<file path="src/rtl/branch_resolve.sv">
// -----------------------------------------------------------------------------
// branch_resolve
//   In-order queue of in-flight control-flow predictions. Fetch pushes
//   {pc, taken, target}. Execute resolves the oldest entry. A wrong
//   prediction raises a one-cycle redirect (mispred/r_addr) and flushes the
//   whole queue. Every accepted resolve also emits one predictor training
//   record (upd_*).
//
// Ports
//   clk, rst          clock (rising edge), asynchronous active-low reset
//   pred_valid/pc/taken/target, pred_ready   prediction enqueue interface
//   res_valid/taken/target                   resolution of the oldest entry
//   mispred, r_addr                          registered redirect pulse / address
//   upd_valid/pc/taken/target                registered training record
//   count                                    current queue occupancy
//   stat_branches, stat_mispred              statistics counters
//
// Configuration
//   BRANCH_STATS_EN   when defined, the statistics counters are built;
//                     otherwise both statistics outputs are tied to zero.
// -----------------------------------------------------------------------------
module branch_resolve #(
  parameter int DEPTH = 4
) (
  input  logic                     clk,
  input  logic                     rst,
  input  logic                     pred_valid,
  input  logic [31:0]              pred_pc,
  input  logic                     pred_taken,
  input  logic [31:0]              pred_target,
  output logic                     pred_ready,
  input  logic                     res_valid,
  input  logic                     res_taken,
  input  logic [31:0]              res_target,
  output logic                     mispred,
  output logic [31:0]              r_addr,
  output logic                     upd_valid,
  output logic [31:0]              upd_pc,
  output logic                     upd_taken,
  output logic [31:0]              upd_target,
  output logic [$clog2(DEPTH):0]   count,
  output logic [31:0]              stat_branches,
  output logic [31:0]              stat_mispred
);

  localparam int AW = $clog2(DEPTH);
  localparam logic [AW:0] DEPTH_C = (AW+1)'(DEPTH);

  logic [31:0]   pc_mem     [DEPTH];
  logic          taken_mem  [DEPTH];
  logic [31:0]   target_mem [DEPTH];

  logic [AW-1:0] wr_ptr, rd_ptr;

  logic          enq, pop, mis_now;
  logic [31:0]   head_pc, head_target, rec_addr;
  logic          head_taken;

  assign head_pc     = pc_mem[rd_ptr];
  assign head_taken  = taken_mem[rd_ptr];
  assign head_target = target_mem[rd_ptr];

  assign pred_ready = (count < DEPTH_C) && !mispred;
  assign enq        = pred_valid && pred_ready;
  assign pop        = res_valid && (count != '0);

  // A not-taken branch has no meaningful target, so compare targets only
  // when the actual outcome is taken.
  assign mis_now  = pop && ((res_taken != head_taken) ||
                            (res_taken && (res_target != head_target)));
  assign rec_addr = res_taken ? res_target : (head_pc + 32'd4);

  // Entry storage carries no reset; occupancy and pointers decide validity.
  always_ff @(posedge clk) begin
    if (enq) begin
      pc_mem[wr_ptr]     <= pred_pc;
      taken_mem[wr_ptr]  <= pred_taken;
      target_mem[wr_ptr] <= pred_target;
    end
  end

  // On a mispredict the flush overrides any same-cycle enqueue.
  always_ff @(posedge clk or negedge rst) begin
    if (!rst) begin
      wr_ptr <= '0;
      rd_ptr <= '0;
      count  <= '0;
    end else if (mis_now) begin
      wr_ptr <= '0;
      rd_ptr <= '0;
      count  <= '0;
    end else begin
      if (enq) wr_ptr <= wr_ptr + 1'b1;
      if (pop) rd_ptr <= rd_ptr + 1'b1;
      count <= count + (AW+1)'(enq) - (AW+1)'(pop);
    end
  end

  always_ff @(posedge clk or negedge rst) begin
    if (!rst) begin
      mispred    <= 1'b0;
      r_addr     <= '0;
      upd_valid  <= 1'b0;
      upd_pc     <= '0;
      upd_taken  <= 1'b0;
      upd_target <= '0;
    end else begin
      mispred   <= mis_now;
      upd_valid <= pop;
      if (mis_now) r_addr <= rec_addr;
      if (pop) begin
        upd_pc     <= head_pc;
        upd_taken  <= res_taken;
        upd_target <= res_target;
      end
    end
  end

`ifdef BRANCH_STATS_EN
  always_ff @(posedge clk or negedge rst) begin
    if (!rst) begin
      stat_branches <= '0;
      stat_mispred  <= '0;
    end else begin
      if (pop)     stat_branches <= stat_branches + 32'd1;
      if (mis_now) stat_mispred  <= stat_mispred + 32'd1;
    end
  end
`else
  assign stat_branches = '0;
  assign stat_mispred  = '0;
`endif

endmodule

</file>
<file path="config.mk">
export PLATFORM = ihp-sg13g2
export DESIGN_NAME = branch_resolve
export DESIGN_NICKNAME = d
export VERILOG_FILES = /design/src/rtl/branch_resolve.sv
export SDC_FILE = /design/constraint.sdc
export NUM_CORES = 1
export LEC_CHECK = 0
export BUFFER_PORTS_ARGS = -buffer_cell sg13g2_buf_2
export CELL_PAD_IN_SITES_DETAIL_PLACEMENT = 1
export CELL_PAD_IN_SITES_GLOBAL_PLACEMENT = 2
export CORE_MARGIN = 25
export CORE_UTILIZATION = 38
export CTS_CLUSTER_SIZE = 6
export DETAILED_ROUTE_END_ITERATION = 10
export PLACE_DENSITY_LB_ADDON = 0.1
export SYNTH_ARGS = -nofsm -noshare
export SYNTH_HDL_FRONTEND = slang
export SYNTH_SLANG_ARGS = --single-unit
</file>
<file path="constraint.sdc">
create_clock -name clk -period 2.1 [get_ports clk]
set_input_delay 0.21 -clock clk [delete_from_list [all_inputs] [get_ports clk]]
set_output_delay 0.21 -clock clk [all_outputs]
set_load 0.02 [all_outputs]
</file>
==> results of run 1 <==
## worst max path at each step
| stage | slack, ns | to | start | cells after the start |
|---|---|---|---|---|
| 6_report | 0.13 | r_addr[27] | rd_ptr[0] | 13 |
| 5_1_grt | -0.03 | r_addr[30] | rd_ptr[0] | 13 |
| 4_1_cts | 0.003 | r_addr[28] | rd_ptr[0] | 13 |
| 3_5_place_dp | -0.13 | r_addr[31] | rd_ptr[0] | 12 |
| 3_3_place_gp | -0.07 | r_addr[31] | rd_ptr[0] | 12 |
| 2_1_floorplan | 0.18 | r_addr[31] | rd_ptr[0] | 12 |
## metrics by stage
step           total power [mW]   util  hold WS (ns)
2_1_floorplan              21.9      -         0.299
3_3_place_gp               25.1  0.443         0.273
3_5_place_dp               25.3  0.443         0.278
4_1_cts                    33.4  0.490        0.0536
5_1_grt                    34.7  0.493        0.0568
6_report                   33.3  0.493         0.112
## layer usage
metal | GRT usage | vias to the layer above | routed length [µm] | share of wire
Metal1 | - | 5577 | - | -
Metal2 | 0.202 | 4913 | 38800 | 0.52
Metal3 | 0.144 | 84 | 34500 | 0.47
Metal4 | 0.000794 | 0 | 748 | 0.010
Metal5 | 0 | - | 0 | 0
## cells in the final DEF, fill, tap and decap left out, drive strengths merged, types with 9 or more instances in the layout
cell type / instances
dfrbpq: 366
nand2: 54
mux2: 360
inv: 18
xor2: 31
tielo: 64
nand4: 12
buf: 461
nand3: 9
nor3: 11
nor2: 27
mux4: 58
xnor2: 33
o21ai: 40
tiehi: 260
## cell type report
| cell class | instances | area, µm² |
|---|---|---|
| multi-input combinational | 680 | 11500 |
| timing repair buffer | 380 | 3620 |
| sequential | 366 | 17900 |
| inverter | 18 | 103 |
| clock buffer | 81 | 3670 |
| fill | 4772 | 40300 |
| tie | 324 | 2350 |
## timing repair
item,4_1_cts,5_1_grt
pin swaps,5,13
setup buffers,4,9
resized for setup,8,17
endpoints found under the setup margin,33,40
## registers in the layout, summed over array words and instances (netlist names), 3 cells and up
signal,cells
taken_mem,4
target_mem,128
pc_mem,128
count,3
r_addr,32
upd_pc,32
upd_target,32
## critical path: stages, from the launching register on
cell and delay [ns]:
dfrbpq_2 0.21, buf_16 0.09, buf_1 0.09, buf_8 0.11, mux4_1 0.25, xor2_1 0.11
nor4_2 0.15, nand4_1 0.13, nor4_1 0.12, a21o_1 0.16, buf_1 0.18, buf_1 0.13
nor2b_1 0.04, a21o_1 0.10
## cell families after synthesis
logic type / Yosys count / synth area share
compound gates: 51 / 0.0157
flops: 366 / 0.582
mux: 418 / 0.284
other cells: 2 / 0.000471
xor+xnor: 64 / 0.0301
buf+inv: 155 / 0.0466
simple gates: 147 / 0.0421
## power breakdown
group / switching [mW] / internal [mW]
combinational: 4.24 / 5.33
sequential: 1.39 / 14.3
clock: 2.43 / 5.59
==> qor.yml, run 1 <==
drc: 0
min_path_type: "in2reg"
cts_hold_buf: 0
synth.top_cell.area_share: 0.582
worst_clock_skew_ns: 0.00712
period_share: 0.939
area_growth_pct: 27.0
antenna_found_initial: 0
synthCells: 1203
p_leak_nw: 2690
ys_warn_count: 1
place_area_mm2: 0.0352
nets: 1950
pre_cts_slack_ns: -0.131
start_util: 0.388
grt_max_degree: 17
design.die.area_mm2: 0.112
finalHoldViolations: 0
hold_start: "pred_pc[13]"
cts_buffer_depth: 3
start_kind: "flip-flop"
yosysMostFrequentCell: "dfrbpq_1"
tap_cells: 0
synth_area_mm2: 0.0308
final-setup-viol-count: 0
synth-seq-cells: 366
path_clk_slew_ns: 0.02
reg2regPathDepth: 13
hold_end: "pc_mem[2][13]"
grtUsageTotal: 0.0852
path_class: "reg2reg"
grt_pass1_vias: 12000
ys_seq_area_frac: 0.582
rsz0062_at_grt: "true"
fp.dieW_um: 335
numPortBuffers: 204
arrival_ns: 2.17
diodes: 0
dr.pass1.iters: 4
synth_top_area_cell: "dfrbpq_1"
tightest_slew_ns: 0.493
cts-buffers-inserted: 78
gp_congestion: 0.542
cts_root_buf: "buf_16"
final.setup.worst_slack_ns: 0.128
htreeDepth: 4
placed_cells_incl_taps: 1755
synth_common_cells: "dfrbpq_1, mux2_1, buf_1"
relSlewSlack: 0.803
r2r_end: "r_addr[27]"
tns_ns: 0
core_mm2: 0.0795
hpwl_mm: 59.5
clock_sinks: 366
pwr_density_cell_mw_per_mm2: 849
totalWireLength_mm: 74.0
synth_cell_types: 35
required_ns: 2.30
drive_gt1_frac: 0.190
hold_depth: 2
ys.flop_type: "dfrbpq_1"
final_max_slew_viol_count: 0
routed_via_density: 5.72
final_cells: 1849
io_pins: 269
synth_area_leaders: "dfrbpq_1, mux2_1, mux4_1"
fmax_ghz: 0.507
status: "complete, but fails checks"
violations: "fanout limit"
cp-end-kind: "flip-flop"
die_h_um: 335
drv_fanout: 1
route.vias.total: 10600
cap_violations: 0
regToRegSetupSlack_ns: 0.13
period_needed_ns: 1.97
detail-route-antenna-nets: 0
drt_iter0_drc: 414
overflow: 0
rows: 74
wire_per_inst_um: 40.0
vdd_drop_max_v: 0.00886
r2r-start: "rd_ptr[0]"
grt_pass1_wl_mm: 104
syn_avg_cell_area_um2: 25.6
cts_tree: "built"
finalInstanceArea_mm2: 0.0392
insertion_delay_ns: 0.32
path_max_fanout: 8
Power figures use the tool's default switching activity.
==> inputs of run 2 (changes only) <==
==> constraint.sdc (replaced) <==
create_clock -name clk -period 2.1 [get_ports clk]
set_input_delay 0.315 -clock clk [delete_from_list [all_inputs] [get_ports clk]]
set_output_delay 0.315 -clock clk [all_outputs]
set_load 0.02 [all_outputs]
==> run 2 against run 1 <==
The flow still finishes with violations (fanout limit). Largest cell class unchanged. Flip-flop and latch count did not move. Cell count down 0.16%. First-iteration DRC count rose by 16%. Die area unchanged. Clock power about the same. Highest routed layer unchanged. Worst hold slack improved by 0.11 ns. Combinational power shrank 0.4%. Utilization shrank 0.13 points.
==> qor.yml, run 2 (same netlist as run 1, synthesis figures left out) <==
biggestRegsByFlops: "pc_mem (128), target_mem (128)"
busiest_layer: "Metal2"
nets: 1947  # -0.15%
path_max_fanout: 8  # unchanged
relSlewSlack: 0.875  # +0.0711
status: "complete, but fails checks"
totalWireLength_mm: 74.7  # +0.90%
required_ns: 2.29  # about the same
worst_clock_skew_ns: 0.00927  # +0.00215 ns
path_class: "reg2reg"
fillCellCount: 4759  # -0.27%
drt_iter0_drc: 480  # +16%
p_leak_nw: 2700  # +0.26%
wire_per_inst_um: 40.4  # +1.1%
clock_sinks: 366  # unchanged
final_max_slew_viol_count: 0  # unchanged
design.die.area_mm2: 0.112  # unchanged
start_kind: "flip-flop"
min_path_type: "in2reg"
final-setup-viol-count: 0  # unchanged
area_growth_pct: 26.7
drv_fanout: 1  # unchanged
mostFrequentLayoutCell: "dfrbpq_1"
tightest_slew_ns: 0.315  # -0.178 ns
pwr_density_cell_mw_per_mm2: 851  # +0.22%
route.vias.total: 10700  # +1.6%
tap_cells: 0  # unchanged
cap_violations: 0  # unchanged
cts_buffer_depth: 3  # unchanged
drc: 0  # unchanged
start_util: 0.388  # unchanged
violations: "fanout limit"
insertion_delay_ns: 0.32  # about the same
grt_pass1_vias: 12200  # +1.7%
finalPower_mw: 33.2  # about the same
diodes: 0  # unchanged
period_needed_ns: 2.01  # +0.0339 ns
hpwl_mm: 60.1  # +0.96%
use_metal2: 0.204  # +0.00269
io_pins: 269  # unchanged
finalHoldViolations: 0  # unchanged
vdd_drop_max_v: 0.00591  # -33%
routed_via_density: 5.82  # +1.8%
core_mm2: 0.0795  # unchanged
rsz0062_at_grt: "true"
rows: 74  # unchanged
cts-buffers-inserted: 78  # unchanged
grt_util_metal3: 0.145  # +0.00123
gp_congestion: 0.544  # +0.30%
detail-route-antenna-nets: 0  # unchanged
drive_gt1_frac: 0.189  # -0.00186
htreeDepth: 4  # unchanged
numPortBuffers: 204  # unchanged
grt_pass1_wl_mm: 106  # +1.3%
final_util: 0.492  # -0.00126
grtUsageTotal: 0.0859  # +0.000765
fp.dieW_um: 335  # unchanged
overflow: 0  # unchanged
grt_use_metal4: 0  # -0.000794
cts_tree: "built"
arrival_ns: 2.20  # +0.03 ns
layout_common_cells: "dfrbpq_1, mux2_1, tiehi"
antenna_found_initial: 0  # unchanged
cts_root_buf: "buf_16"
period_share: 0.955  # +0.0161
dr.pass1.iters: 4  # unchanged
die_h_um: 335  # unchanged
path_clk_slew_ns: 0.02  # about the same
grt_max_degree: 17  # unchanged
fmax_ghz: 0.498  # -1.7%
cp-end-kind: "flip-flop"
-- run 2: path summary, 6_finish.rpt --
| path | start | endpoint | slack, ns | depth (start not counted) |
|---|---|---|---|---|
| hold reg to reg | upd_pc[27] | upd_pc[27] | 0.30 | 2 |
| min in group asynchronous | rst | r_addr[5] | 0.28 | 1 |
| setup reg to reg | rd_ptr[0] | r_addr[31] | 0.09 | 13 |
| max in group asynchronous | rst | upd_target[9] | 1.20 | 3 |
| hold / removal | pred_pc[31] | pc_mem[3][31] | 0.22 | 2 |
| setup / recovery | rd_ptr[0] | r_addr[31] | 0.09 | 13 |
-- run 2: power breakdown --
part	total [mW]	internal, mW	switching (mW)
Sequential	15.7	14.3	1.41
Clock	8.03	5.59	2.44
Combinational	9.53	5.30	4.23
Total	33.2	25.2	8.08
-- run 2: metal layers --
metal,vias up,share of wire,routed length [µm]
Metal5,-,0,0
Metal4,0,0.0054,405
Metal3,71,0.46,34700
Metal2,5102,0.53,39500
Metal1,5572,-,-
-- run 2: cell type report --
type	instances	area [µm²]	area share
tie cells	324	2350	0.0602
clock buffers	81	3670	0.0940
inverters	18	103	0.00265
repair buffers	377	3520	0.0900
multi-input cells	680	11500	0.294
flip-flops and latches	366	17900	0.459
-- run 2: repair_timing --
| item | 4_1_cts | 5_1_grt |
|---|---|---|
| hold buffers | 0 | 0 |
| resized for setup | 5 | 15 |
| endpoints found under the setup margin | 30 | 39 |
| pin swaps | 1 | 9 |
| setup buffers | 1 | 8 |
-- run 2: critical path, stage by stage (launching register included) --
cell and delay, ns:
dfrbpq_2 0.20, buf_1 0.08, buf_4 0.16, buf_2 0.18, mux4_1 0.21, nand4_1 0.10, buf_2 0.11, or3_1 0.17
nor4_2 0.10, buf_2 0.14, nand4_1 0.14, xor2_1 0.11, nor2_1 0.04, or4_1 0.15
-- run 2: per-stage QoR --
stage | setup TNS (ns) | cell area, µm² | hold WS, ns | worst slack (ns) | std cells
2_1_floorplan | 0 | 33200 | 0.299 | 0.184 | 1525
3_3_place_gp | -0.249 | 35200 | 0.286 | -0.0970 | 1756
3_5_place_dp | -0.603 | 35200 | 0.299 | -0.0934 | 1756
4_1_cts | 0 | 38900 | 0.158 | 0.00653 | 1838
5_1_grt | -0.973 | 39100 | 0.167 | -0.0521 | 1846
6_report | 0 | 39100 | 0.217 | 0.0938 | 1846
==> inputs of run 3 (changes only) <==
--- a/config.mk
+++ b/config.mk
@@ -10,9 +10,10 @@
 export CELL_PAD_IN_SITES_GLOBAL_PLACEMENT = 2
 export CORE_MARGIN = 25
 export CORE_UTILIZATION = 38
-export CTS_CLUSTER_SIZE = 6
+export CTS_CLUSTER_SIZE = 8
 export DETAILED_ROUTE_END_ITERATION = 10
 export PLACE_DENSITY_LB_ADDON = 0.1
+export REMOVE_ABC_BUFFERS = 1
 export SYNTH_ARGS = -nofsm -noshare
 export SYNTH_HDL_FRONTEND = slang
 export SYNTH_SLANG_ARGS = --single-unit
==> run 3 against run 2 <==
Critical path type unchanged. First-iteration DRC count shrank 21%. The run now ends clean. Sequential share of layout area grew 0.94 points. Largest power group unchanged. Highest routed layer unchanged. Largest cell class unchanged. Fmax grew 1.2%. Utilization shrank 0.99 points. Total power shrank 5.5%.
==> qor.yml, run 3 (same netlist as run 1, synthesis figures left out) <==
detail-route-antenna-nets: 0  # unchanged
gp_congestion: 0.537  # -1.3%
dr_wl_metal4_um: 402  # -0.74%
cp-end-kind: "flip-flop"
cts_hold_buf: 0  # unchanged
tap_cells: 0  # unchanged
route.vias.total: 10500  # -2.2%
final-setup-viol-count: 0  # unchanged
tightest_slew_ns: 0.475  # +0.160 ns
period_share: 0.944  # -0.0116
biggestRegsByFlops: "pc_mem (128), target_mem (128)"
crit_path_frequent_cell: "buf_8"
grtUsageTotal: 0.0827  # -0.00324
final_util: 0.482  # -0.00988
clock_sinks: 366  # unchanged
fmax_ghz: 0.505  # +1.2%
numPortBuffers: 204  # unchanged
dr.pass1.iters: 4  # unchanged
start_util: 0.388  # unchanged
core_mm2: 0.0795  # unchanged
area_growth_pct: 24.2
required_ns: 2.26  # -0.03 ns
path_max_fanout: 8  # unchanged
totalWireLength_mm: 71.9  # -3.7%
grt_pass1_vias: 12100  # -0.72%
cts_tree: "built"
io_pins: 269  # unchanged
htreeDepth: 3  # -1
design.die.area_mm2: 0.112  # unchanged
drt_iter0_drc: 377  # -21%
path_clk_slew_ns: 0.02  # about the same
cts-buffers-inserted: 55  # -29%
slowest_stage: "nand4_1"
drive_gt1_frac: 0.182  # -0.00630
relSlewSlack: 0.811  # -0.0638
metal3_length_mm: 32.4  # -6.6%
min_path_type: "in2reg"
diodes: 0  # unchanged
cp_cell_sequence: "buf_8 -> buf_16 -> buf_2 -> mux4_1 -> xnor2_1 -> nand4_1 -> nor2_1 -> and4_1 -> a21o_1 -> or2_2 -> inv_8 -> buf_8 -> mux2_1"
fillCellCount: 4842  # +1.7%
start_kind: "flip-flop"
overflow: 0  # unchanged
mostFrequentLayoutCell: "dfrbpq_1"
rows: 74  # unchanged
nets: 1934  # -0.67%
drv_fanout: 0  # -1
pwr_density_cell_mw_per_mm2: 821  # -3.5%
path_class: "reg2reg"
p_leak_nw: 2720  # +0.70%
cp_slowest_stage_delay_ns: 0.25  # +0.04 ns
antenna_found_initial: 0  # unchanged
hpwl_mm: 58.0  # -3.5%
status: "complete, no violations"
vdd_drop_max_v: 0.00869  # +47%
grt_pass1_wl_mm: 103  # -2.7%
arrival_ns: 2.14  # -0.06 ns
finalPower_mw: 31.4  # -5.5%
layout_common_cells: "dfrbpq_1, mux2_1, tiehi"
die_h_um: 335  # unchanged
period_needed_ns: 1.98  # -0.0244 ns
pre_cts_slack_ns: -0.171  # -0.0777 ns
grt_max_degree: 9  # -8
drc: 0  # unchanged
wire_per_inst_um: 39.2  # -3.1%
worst_clock_skew_ns: 0.00680  # -0.00247 ns
cts_buffer_depth: 3  # unchanged
finalHoldViolations: 0  # unchanged
cap_violations: 0  # unchanged
final.setup.worst_slack_ns: 0.118  # +0.0244 ns
insertion_delay_ns: 0.28  # -0.04 ns
final_max_slew_viol_count: 0  # unchanged
drt-metal2-wl_mm: 39.1  # -1.2%
cts_root_buf: "buf_16"
routed_via_density: 5.73  # -1.5%
fp.dieW_um: 335  # unchanged
-- run 3: changes by cell type in the layout (fill, tap and decap cells not counted), sizes merged --
cell,previous run,this run
inv,18,19
buf,458,444
-- run 3: metrics by stage --
| stage | instance area (µm²) | setup TNS [ns] | cells | hold slack [ns] |
|---|---|---|---|---|
| after floorplan | 31800 | -364.16 | 1388 | 0.299 |
| after global placement | 35400 | -3.77 | 1765 | 0.272 |
| after detailed placement | 35400 | -4.81 | 1765 | 0.277 |
| after CTS | 38100 | 0 | 1825 | 0.195 |
| after global routing | 38300 | -0.243 | 1833 | 0.200 |
| final | 38300 | 0 | 1833 | 0.252 |
-- run 3: worst max-delay path: cells and delay by family, from the launching register on --
family	cells	cell delay, ns
multiplexers	2	0.36
flip-flops	1	0.19
AND/OR/NAND/NOR	4	0.65
XOR/XNOR	1	0.09
AO/OA/AOI/OAI	1	0.11
buffers and inverters	5	0.45
-- run 3: metal layers --
| metal | track usage | up-vias | share of wire |
|---|---|---|---|
| Metal3 | 0.135 | 45 | 0.45 |
| Metal5 | 0 | - | 0 |
| Metal4 | 0 | 0 | 0.0056 |
| Metal1 | - | 5546 | - |
| Metal2 | 0.202 | 4919 | 0.54 |
-- run 3: layout make-up --
cell class,instances,area (µm²),area share
Inverter,18,111,0.00289
Sequential cell,366,17900,0.468
Clock inverter,1,7.26,0.000190
Clock buffer,57,2590,0.0675
Tie cell,324,2350,0.0614
Multi-Input combinational cell,680,11500,0.300
Timing Repair Buffer,387,3800,0.0992
-- run 3: repair_timing --
action / CTS / global route
setup buffers: 2 / 8
gates resized for setup: 8 / 22
setup endpoints to repair: 40 / 39
pin swaps: 4 / 11
-- run 3: where the power goes --
part | switching (mW) | total (mW) | internal, mW
Sequential | 1.32 | 15.6 | 14.3
Combinational | 4.32 | 9.81 | 5.49
Clock | 2.08 | 6.03 | 3.95
Total | 7.72 | 31.4 | 23.7
-- run 3: path summary, 6_finish.rpt --
path	from	to	slack, ns	cells past startpoint
setup / recovery	rd_ptr[0]	r_addr[15]	0.12	13
hold / removal	pred_pc[29]	pc_mem[0][29]	0.25	2
setup reg to reg	rd_ptr[0]	r_addr[15]	0.12	13
hold reg to reg	upd_target[25]	upd_target[25]	0.28	2
max in group asynchronous	rst	upd_pc[3]	1.19	3
min in group asynchronous	rst	rd_ptr[1]	0.34	1
